$ cat src/rtl/cpu_pkg.sv
// Shared definitions for the 8-bit CPU datapath.
// The data-select mux, the ALU and reg_file all use these defaults and typedefs,
// so the blocks agree on word width and register address width.
// No ports (package).
package cpu_pkg;

    localparam int CPU_DATA_WIDTH = 8;
    localparam int CPU_ADDR_WIDTH = 2;
    localparam int CPU_NUM_REGS   = 1 << CPU_ADDR_WIDTH;

    typedef logic [CPU_DATA_WIDTH-1:0] data_t;
    typedef logic [CPU_ADDR_WIDTH-1:0] addr_t;

endpackage

$ cat src/rtl/reg_file_rd_port.sv
// One combinational read port of the register file.
// It selects a stored word and then applies two overrides:
//   - forwarding: a write to the same address in this cycle wins (BYPASS=1);
//   - hard-wired zero: address 0 always reads 0 (ZERO_REG=1). This is applied
//     last, so it also wins over forwarding.
// Ports:
//   rst_n    in  : active-low reset; forwarding is suppressed while it is low
//   wr_en    in  : write enable of the write port
//   wr_addr  in  : write address
//   wr_data  in  : write data
//   addr     in  : read address for this port
//   regs     in  : storage array, one word per register
//   data     out : the selected word after the overrides
module reg_file_rd_port
    import cpu_pkg::*;
#(
    parameter int DATA_WIDTH = CPU_DATA_WIDTH,
    parameter int ADDR_WIDTH = CPU_ADDR_WIDTH,
    parameter int BYPASS     = 1,
    parameter int ZERO_REG   = 0
) (
    input  logic                  rst_n,
    input  logic                  wr_en,
    input  logic [ADDR_WIDTH-1:0] wr_addr,
    input  logic [DATA_WIDTH-1:0] wr_data,
    input  logic [ADDR_WIDTH-1:0] addr,
    input  logic [DATA_WIDTH-1:0] regs [1 << ADDR_WIDTH],
    output logic [DATA_WIDTH-1:0] data
);

    logic fwd_hit;

    // A write that reset will block must not be forwarded either, so the
    // read shows the stored value while rst_n is low.
    assign fwd_hit = (BYPASS != 0) && wr_en && rst_n && (addr == wr_addr);

    always_comb begin
        data = regs[addr];
        if (fwd_hit) begin
            data = wr_data;
        end
        if ((ZERO_REG != 0) && (addr == '0)) begin
            data = '0;
        end
    end

endmodule

$ cat src/rtl/reg_file.sv
// General-purpose register file for the 8-bit CPU datapath.
// One synchronous write port, fed by the data-select mux, and two
// combinational read ports for the ALU operands. A per-register mask records
// which registers were written since the last reset.
// Ports:
//   clk        in  : system clock, all state changes on the rising edge
//   rst_n      in  : synchronous active-low reset; clears storage and mask,
//                    and blocks any write in the same cycle
//   wr_en      in  : write enable
//   wr_addr    in  : destination register
//   wr_data    in  : write data, stored verbatim
//   rd_addr_a  in  : read port A address
//   rd_addr_b  in  : read port B address
//   rd_data_a  out : read port A data (0-cycle latency)
//   rd_data_b  out : read port B data (0-cycle latency)
//   written    out : bit i set once register i has been written since reset
module reg_file
    import cpu_pkg::*;
#(
    parameter int DATA_WIDTH = CPU_DATA_WIDTH,
    parameter int ADDR_WIDTH = CPU_ADDR_WIDTH,
    parameter int BYPASS     = 1,
    parameter int ZERO_REG   = 0
) (
    input  logic                         clk,
    input  logic                         rst_n,
    input  logic                         wr_en,
    input  logic [ADDR_WIDTH-1:0]        wr_addr,
    input  logic [DATA_WIDTH-1:0]        wr_data,
    input  logic [ADDR_WIDTH-1:0]        rd_addr_a,
    input  logic [ADDR_WIDTH-1:0]        rd_addr_b,
    output logic [DATA_WIDTH-1:0]        rd_data_a,
    output logic [DATA_WIDTH-1:0]        rd_data_b,
    output logic [(1<<ADDR_WIDTH)-1:0]   written
);

    localparam int NUM_REGS = 1 << ADDR_WIDTH;

    logic [DATA_WIDTH-1:0] regs [NUM_REGS];
    logic                  wr_fire;

    // With a hard-wired zero register, writes to address 0 are dropped
    // entirely, so neither the storage nor the written mask changes.
    assign wr_fire = wr_en && !((ZERO_REG != 0) && (wr_addr == '0));

    always_ff @(posedge clk) begin
        if (!rst_n) begin
            for (int i = 0; i < NUM_REGS; i++) begin
                regs[i] <= '0;
            end
            written <= '0;
        end else if (wr_fire) begin
            regs[wr_addr]    <= wr_data;
            written[wr_addr] <= 1'b1;
        end
    end

    reg_file_rd_port #(
        .DATA_WIDTH (DATA_WIDTH),
        .ADDR_WIDTH (ADDR_WIDTH),
        .BYPASS     (BYPASS),
        .ZERO_REG   (ZERO_REG)
    ) u_port_a (
        .rst_n   (rst_n),
        .wr_en   (wr_en),
        .wr_addr (wr_addr),
        .wr_data (wr_data),
        .addr    (rd_addr_a),
        .regs    (regs),
        .data    (rd_data_a)
    );

    reg_file_rd_port #(
        .DATA_WIDTH (DATA_WIDTH),
        .ADDR_WIDTH (ADDR_WIDTH),
        .BYPASS     (BYPASS),
        .ZERO_REG   (ZERO_REG)
    ) u_port_b (
        .rst_n   (rst_n),
        .wr_en   (wr_en),
        .wr_addr (wr_addr),
        .wr_data (wr_data),
        .addr    (rd_addr_b),
        .regs    (regs),
        .data    (rd_data_b)
    );

endmodule

$ cat config.mk
export PLATFORM = asap7
export DESIGN_NAME = reg_file
export DESIGN_NICKNAME = d
export VERILOG_FILES = /design/src/rtl/cpu_pkg.sv /design/src/rtl/reg_file_rd_port.sv /design/src/rtl/reg_file.sv
export SDC_FILE = /design/constraint.sdc
export NUM_CORES = 1
export LEC_CHECK = 0
export CORE_MARGIN = 1
export CORE_UTILIZATION = 50
export CORNER = BC
export CTS_BUF_LIST = BUFx4_ASAP7_75t_R
export CTS_CLUSTER_SIZE = 25
export DETAILED_ROUTE_END_ITERATION = 10
export DONT_BUFFER_PORTS = 1
export MAX_ROUTING_LAYER = M5
export PLACE_DENSITY = 0.68
export SKIP_CTS_REPAIR_TIMING = 1
export SYNTH_ARGS = -nofsm -noshare
export SYNTH_HDL_FRONTEND = slang
export SYNTH_SLANG_ARGS = --single-unit
$ cat constraint.sdc
# times in ps, capacitances in fF
create_clock -name clk -period 315 [get_ports clk]
set_input_delay 78.75 -clock clk [delete_from_list [all_inputs] [get_ports clk]]
set_output_delay 78.75 -clock clk [all_outputs]
set_load 0.5 [all_outputs]
==> results of run 1 <==
[cell type report]
class                      count  area, um2
sequential                    36      10.50
clock buffer                   7     0.7144
fill                         359      31.90
clock inverter                 1    0.05832
inverter                      34      1.516
tap                           60      1.750
multi-input combinational    176      20.92
[per-layer routing]
metal / vias to the layer above / part of all wire (%) / GRT usage, %
M7: - / 0 / -
M3: 163 / 45 / 15.61
M2: 1333 / 38 / 18.77
M4: 32 / 12 / 4.379
M5: 0 / 3.9 / 2.998
M1: 955 / - / -
M6: 0 / 0 / -
[flip-flops by register name, indices dropped and copies added (netlist names)]
register,count
regs,32
written,4
[power groups by stage]
stage               logic [mW]  registers [mW]  clock network (mW)
floorplan               0.0859           0.195                   0
detailed placement      0.0740           0.196                   0
global route            0.0774           0.190               0.118
finish                  0.0740           0.190               0.112
CTS                     0.0743           0.190               0.113
global placement        0.0734           0.196                   0
[cells by family (layout without fill, tap and decap cells)]
| family | after synthesis | in the layout |
|---|---|---|
| simple gates | 88 | 88 |
| buf+inv | 56 | 42 |
| flops | 36 | 36 |
| compound gates | 84 | 84 |
| xor+xnor | 4 | 4 |
[through the flow]
stage / area [um2] / utilization (%) / power, mW / setup WS, ps / instances
after floorplan: 34.80 / - / 0.2812 / 58.13 / 268
after global placement: 34.69 / 51.49 / 0.2694 / 69.26 / 306
after detailed placement: 34.69 / 51.49 / 0.2701 / 67.59 / 306
after CTS: 35.46 / 52.64 / 0.3776 / 67.49 / 314
after global routing: 35.46 / 52.64 / 0.3853 / 52.45 / 314
final: 35.46 / 52.64 / 0.3760 / 45.96 / 314
[cell usage in the layout (no fill, tap or decap)]
cell type and count:
AND3x1 2, NAND3x2 1, XOR2x2 4, OA211x2 64, BUFx4 7, NOR2x1 1, OR3x1 8, OR4x1 32
NAND2x1 40, AOI21x1 1, NOR3x2 2, INVx2 3, OA31x2 16, NAND2x2 2, OA21x2 3, INVx1 32
DFFHQNx1 36
[worst max-delay path, delay by kind of cell]
kind / cells / cell delay [ps]
compound gates: 1 / 21
simple gates: 2 / 74
[worst paths after layout]
| check | start | to | cells after the start |
|---|---|---|---|
| worst max register to register | regs[0] | regs[0] | 2 |
| worst max-delay path | rst_n | rd_data_b[2] | 3 |
| worst min register to register | written[3] | written[3] | 1 |
| worst min-delay path | written[3] | written[3] | 1 |
==> flow_summary.ini, run 1 <==
[worst_setup_path]
cpMaxStageDelayCell = NAND2x2
crit_type = input port to primary output
crit_chain = NAND2x2, NOR3x2, OA31x2
crit_path_start_kind = input port
required_ps = 236
critPathArrivalTime_ps = 190
regToRegSetupSlack_ps = 228
critPathMaxStageDelay_ps = 39
endpoint_kind = primary output
cp_max_fo = 37

[route]
drt-total-wl_um = 749
drc = 0
drt-initial-drc-count = 86
wl_m2_um = 284
wl_m4_um = 93
vias = 2483
first_pass_iters = 4
vias_per_cell = 7.908
m3_length_um = 340
wl_per_cell_um = 2.385
ant_nets = 0

[sta]
worstMarginPinSlew_ps = 70.25
min_period_over_period_pct = 85.41
rsz0062_at_grt = false
drv_slew = 0
setup_viol_count_final = 0
slew-limit-headroom_pct = 78.05
timing.hold.ws_ps = 36.17
skew_ps = 0
period_needed_ps = 269.0
fmax_mhz = 3717
finalSetupTns_ps = 0
final-hold-violation-count = 0

[power_and_ir_drop]
internal_power_uw = 278.3
power.density_nw_per_um2 = 10600
power.share.combinational_pct = 19.7
p_clk_share_pct = 29.8
p_leak_nw = 21.35
seqPwrFrac_pct = 50.5
switching_power_uw = 97.67
ir_drop_v = 0.003009
p_sw_share_pct = 25.98

[final_layout]
syn2layout_area_growth_pct = 1.887
antennaDiodeCount = 0
nNetsFinal = 270
drive_gt1_share_pct = 40.16

[clock_network]
cts_htree_levels = 2
numCtsBuffers = 5
clk_latency_ps = 41
clk_pin_slew_worst_paths_ps = 17
clk_path_buf_depth = 2
cts_tree = built
cts_root_buffer = BUFx4
cts.sinks = 36

[grt]
grt_overflow = 0
grt_pass1_wl_um = 1146
grt_pass1_vias = 2152
grt_max_degree = 38
track_usage_pct = 11.07

[synth]
synth_compound_area_share_pct = 32.72
synthCells = 268
synth.most_common_cell = OA211x2
netlist.top_cell.by_area = DFFHQNx1
ys_types = 20
synthAdderAreaFrac_pct = 0
synth_comb_area_leader = compound AO/OA/AOI/OAI gates
syn_area_um2 = 34.80
synth_top_area_share_pct = 30.16
synth_xor_area_share_pct = 1.843
synth-async-reset-ratio_pct = 0
syn_area_per_cell_um2 = 0.1299
synth_nets = 285
yosysWarnings = 1
synth_ff_type = DFFHQNx1
yosys-top-cells-count = 64 x OA211x2, 40 x NAND2x1, 36 x DFFHQNx1
synthSimpleGateAreaFrac_pct = 25.56
synth-seq-cells = 36
seq_area_frac_synth_pct = 30.16
yosys-top-cells-area = DFFHQNx1 30%, OA211x2 21%, NAND2x1 10%, OA31x2 10%, OR4x1 9.4%

[job]
cap_violations = 0

[placed_design]
hpwl_um = 526.5
gp_congestion = 0.5828
port_buffers = 0

[outcome]
status = completed

[die]
initial_core_util_pct = 51.67
die_area_um2 = 107.0
die_w_um = 10.34
die_h_um = 10.34
io_pins = 37
row_count = 30
core-area_um2 = 67.36

[worst_hold_path]
min_path_type = flip-flop to flip-flop
No activity file was read; power rests on OpenSTA's default activity.
==> run 2, diff against run 1 <==
- PLACE_DENSITY: 0.68 -> 0.76
==> run 2 against run 1 <==
  * Non-clock buffer count is the same
  * Utilization shrank 0.15 points
  * Register-to-register slack is essentially flat
  * Cell count shrank 0.32%
  * Clock power shrank 7%
  * First-iteration DRC count grew 60%
==> flow_summary.ini, run 2 (synthesis results as in run 1) <==
[sta]
fmax_mhz = 3899
skew_ps = 0
finalSetupTns_ps = 0
setup_viol_count_final = 0
final-hold-violation-count = 0
slew-limit-headroom_pct = 77.38
setup_slack_ps = 58.51
timing.hold.ws_ps = 36.46
period_needed_ps = 256.5
min_period_over_period_pct = 81.43
worstMarginPinSlew_ps = 72.37
drv_slew = 0
rsz0062_at_grt = false

[worst_setup_path]
regToRegSetupSlack_ps = 227
crit_type = input port to primary output
r2r_cells = 2
cpMaxStageDelayCell = NOR3x2
cp_num_buf_inv = 0
r2r_end = regs[2]
crit_path_start_kind = input port
endpoint_kind = primary output
critPathTopFamily = simple AND/OR/NAND/NOR gates
critPathMaxStageDelay_ps = 34
r2r-start = regs[2]
crit_chain = NAND2x2, NOR3x2, OA31x2
required_ps = 236
critPathArrivalTime_ps = 178
cp_max_fo = 37

[clock_network]
cts_htree_levels = 2
cts_root_buffer = BUFx4
clk_latency_ps = 41
numCtsBuffers = 5
clk_path_buf_depth = 2
clk_pin_slew_worst_paths_ps = 16
cts.sinks = 36
cts_tree = built

[final_layout]
antennaDiodeCount = 0
most-common-layout-cells = 64 x OA211x2, 40 x NAND2x1, 36 x DFFHQNx1
nNetsFinal = 270
largest_reg_flops = 32
syn2layout_area_growth_pct = 1.593
nFillCells = 331
fin_cells = 313
final_common_cell = OA211x2
largest_registers = regs (32), written (4)
design_area_um2 = 35.36
regMostFlops = regs
utilization_pct = 52.49
drive_gt1_share_pct = 39.92

[grt]
grt_pass1_vias = 2217
grt_max_degree = 38
grt_pass1_wl_um = 1154
track_usage_pct = 11.15
grt_overflow = 0

[die]
die_area_um2 = 107.0
core-area_um2 = 67.36
die_w_um = 10.34
die_h_um = 10.34
io_pins = 37
initial_core_util_pct = 51.67
row_count = 30

[route]
vias = 2556
first_pass_iters = 4
drt-total-wl_um = 768
drc = 0
wl_per_cell_um = 2.454
ant_nets = 0
drt-initial-drc-count = 138
vias_per_cell = 8.166

[placed_design]
post-place-ws_ps = 65.86
hpwl_um = 525.5
dp_cells = 306
gp_congestion = 0.5886
port_buffers = 0
dpl_cell_area_um2 = 34.69

[worst_hold_path]
hp-start = written[3]
min_path_type = flip-flop to flip-flop
hold_end = written[3]
hold_depth = 1

[power_and_ir_drop]
ir_drop_v = 0.002037
power.total_uw = 368.3
power.density_nw_per_um2 = 10420
p_leak_nw = 21.27

[job]
cap_violations = 0

[outcome]
status = completed
## run 2: routing by layer
| metal | part of all wire, % | wire length [um] | vias up | track usage, % |
|---|---|---|---|---|
| M1 | - | - | 955 | - |
| M2 | 35 | 267 | 1346 | 18.77 |
| M3 | 45 | 348 | 215 | 15.81 |
| M4 | 15 | 117 | 40 | 4.117 |
| M5 | 4.4 | 34 | 0 | 3.349 |
| M6 | 0 | 0 | 0 | - |
| M7 | 0 | 0 | - | - |
## run 2: worst max path at each step
| stage | start | to | slack [ps] | depth (start not counted) |
|---|---|---|---|---|
| global placement | rd_addr_b[1] | rd_data_b[6] | 67 | 3 |
| finish | rst_n | rd_data_b[6] | 59 | 3 |
| detailed placement | rd_addr_a[1] | rd_data_a[5] | 66 | 3 |
| CTS | rd_addr_a[1] | rd_data_a[5] | 65 | 3 |
| floorplan | rst_n | rd_data_b[2] | 58 | 5 |
| global route | rst_n | rd_data_b[6] | 61 | 3 |
## run 2: layout make-up
cell class                 count  area [um2]  share of cell area [%]
multi-input combinational    176       20.92                   59.18
sequential                    36       10.50                   29.69
tap                           60       1.750                   4.948
inverter                      34       1.516                   4.289
clock buffer                   6      0.6124                   1.732
clock inverter                 1     0.05832                  0.1649
## run 2: power breakdown
| part | internal [mW] | switching [mW] | total, mW |
|---|---|---|---|
| sequential | 0.184 | 0.00648 | 0.190 |
| combinational | 0.0408 | 0.0338 | 0.0747 |
| clock | 0.0466 | 0.0570 | 0.104 |
==> run 3, diff against run 2 <==
- PLACE_DENSITY: 0.76 -> 0.78
- clock period: 315 -> 220 ps (I/O delays scaled with it)
==> run 3 against run 2 <==
  * Design area shrank 0.12%
  * Utilization shrank 0.065 points
  * Cell count unchanged
  * Critical path depth did not move
  * Via count shrank 1.3%
  * Highest routed layer unchanged
  * Hold slack got worse by 25 ps
  * Wire length shrank 2.3%
  * Clock skew unchanged
  * Total power increased by 41%
  * Clock power up 36%
  * Sequential cell count unchanged
==> flow_summary.ini, run 3 (synthesis results as in run 1) <==
[outcome]
status = completed

[job]
cap_violations = 0

[worst_setup_path]
critPathArrivalTime_ps = 150
required_ps = 165
cp_max_fo = 33
crit_type = input port to primary output
crit_path_start_kind = input port
cpMaxStageDelayCell = XOR2x2
endpoint_kind = primary output
critPathTopFamily = XOR/XNOR gates
crit_chain = XOR2x2, NOR3x2, OA31x2
cp_num_buf_inv = 0
critPathMaxStageDelay_ps = 39

[grt]
grt_overflow = 0
grt_pass1_vias = 2261
grt_max_degree = 38
track_usage_pct = 11.11
grt_pass1_wl_um = 1161

[final_layout]
syn2layout_area_growth_pct = 1.468
final_common_cell = OA211x2
nNetsFinal = 270
largest_reg_flops = 32
drive_gt1_share_pct = 39.92
nFillCells = 340
antennaDiodeCount = 0
largest_registers = regs (32), written (4)
utilization_pct = 52.42
most-common-layout-cells = 64 x OA211x2, 40 x NAND2x1, 36 x DFFHQNx1
regMostFlops = regs

[sta]
skew_ps = 0
worstMarginPinSlew_ps = 69.65
rsz0062_at_grt = false
final-hold-violation-count = 0
min_period_over_period_pct = 93.27
setup_viol_count_final = 0
fmax_mhz = 4874
drv_slew = 0
slew-limit-headroom_pct = 78.23
finalSetupTns_ps = 0
period_needed_ps = 205.2

[clock_network]
cts_htree_levels = 2
cts_root_buffer = BUFx4
cts_tree = built
clk_pin_slew_worst_paths_ps = 17
numCtsBuffers = 5
cts.sinks = 36
clk_latency_ps = 41
clk_path_buf_depth = 2

[worst_hold_path]
min_path_type = input port to flip-flop

[route]
wl_per_cell_um = 2.396
drt-total-wl_um = 750
vias = 2522
drc = 0
ant_nets = 0
vias_per_cell = 8.058
drt-initial-drc-count = 141
first_pass_iters = 4

[die]
die_w_um = 10.34
core-area_um2 = 67.36
io_pins = 37
die_h_um = 10.34
initial_core_util_pct = 51.67
die_area_um2 = 107.0
row_count = 30

[power_and_ir_drop]
power.density_nw_per_um2 = 14730
ir_drop_v = 0.002695
p_sw_share_pct = 27.14
power.share.combinational_pct = 20.6
seqPwrFrac_pct = 52.3
p_clk_share_pct = 27.2
switching_power_uw = 141.2
internal_power_uw = 378.9
p_leak_nw = 21.23
power.total_uw = 520.1

[placed_design]
port_buffers = 0
hpwl_um = 523.3
gp_congestion = 0.6359
run 3: changes by cell type in the layout (fill, tap and decap cells not counted), sizes merged:
cell,change
BUF,-1
INV,+1
run 3: area by class of cell:
cell class / count / area, um2 / area share [%]
multi-input combinational: 176 / 20.92 / 59.25
inverter: 34 / 1.516 / 4.294
clock buffer: 5 / 0.5103 / 1.445
tap: 60 / 1.750 / 4.955
clock inverter: 2 / 0.1166 / 0.3303
sequential: 36 / 10.50 / 29.73
run 3: through the flow:
stage	cell area (um2)	hold WS (ps)	setup slack [ps]	cells
after CTS	35.31	11.44	19.50	313
after global placement	34.69	35.94	21.08	306
after global routing	35.31	13.37	13.85	313
final	35.31	11.28	14.81	313
after detailed placement	34.69	36.36	18.25	306
after floorplan	34.80	35.16	10.63	268
run 3: metal layers:
metal	vias up	global-route usage [%]	routed length [um]	part of all wire, %
M7	-	-	0	0
M6	0	-	0	0
M5	0	2.804	27	3.6
M4	29	3.630	118	16
M3	208	16.81	357	48
M2	1331	18.37	247	33
M1	954	-	-	-
run 3: power groups by stage:
stage,sequential [mW],combinational [mW],clock [mW]
6_report,0.272,0.107,0.141
5_1_grt,0.272,0.112,0.149
4_1_cts,0.272,0.107,0.141
3_5_place_dp,0.280,0.107,0
3_3_place_gp,0.280,0.105,0
2_1_floorplan,0.280,0.123,0
run 3: worst paths after layout:
check	startpoint	to	slack [ps]	cells after the start
worst max register to register	regs[0]	regs[0]	133	2
worst max-delay path	rd_addr_b[1]	rd_data_b[7]	15	3
worst min register to register	written[3]	written[3]	37	1
worst min-delay path	rst_n	written[3]	11	2
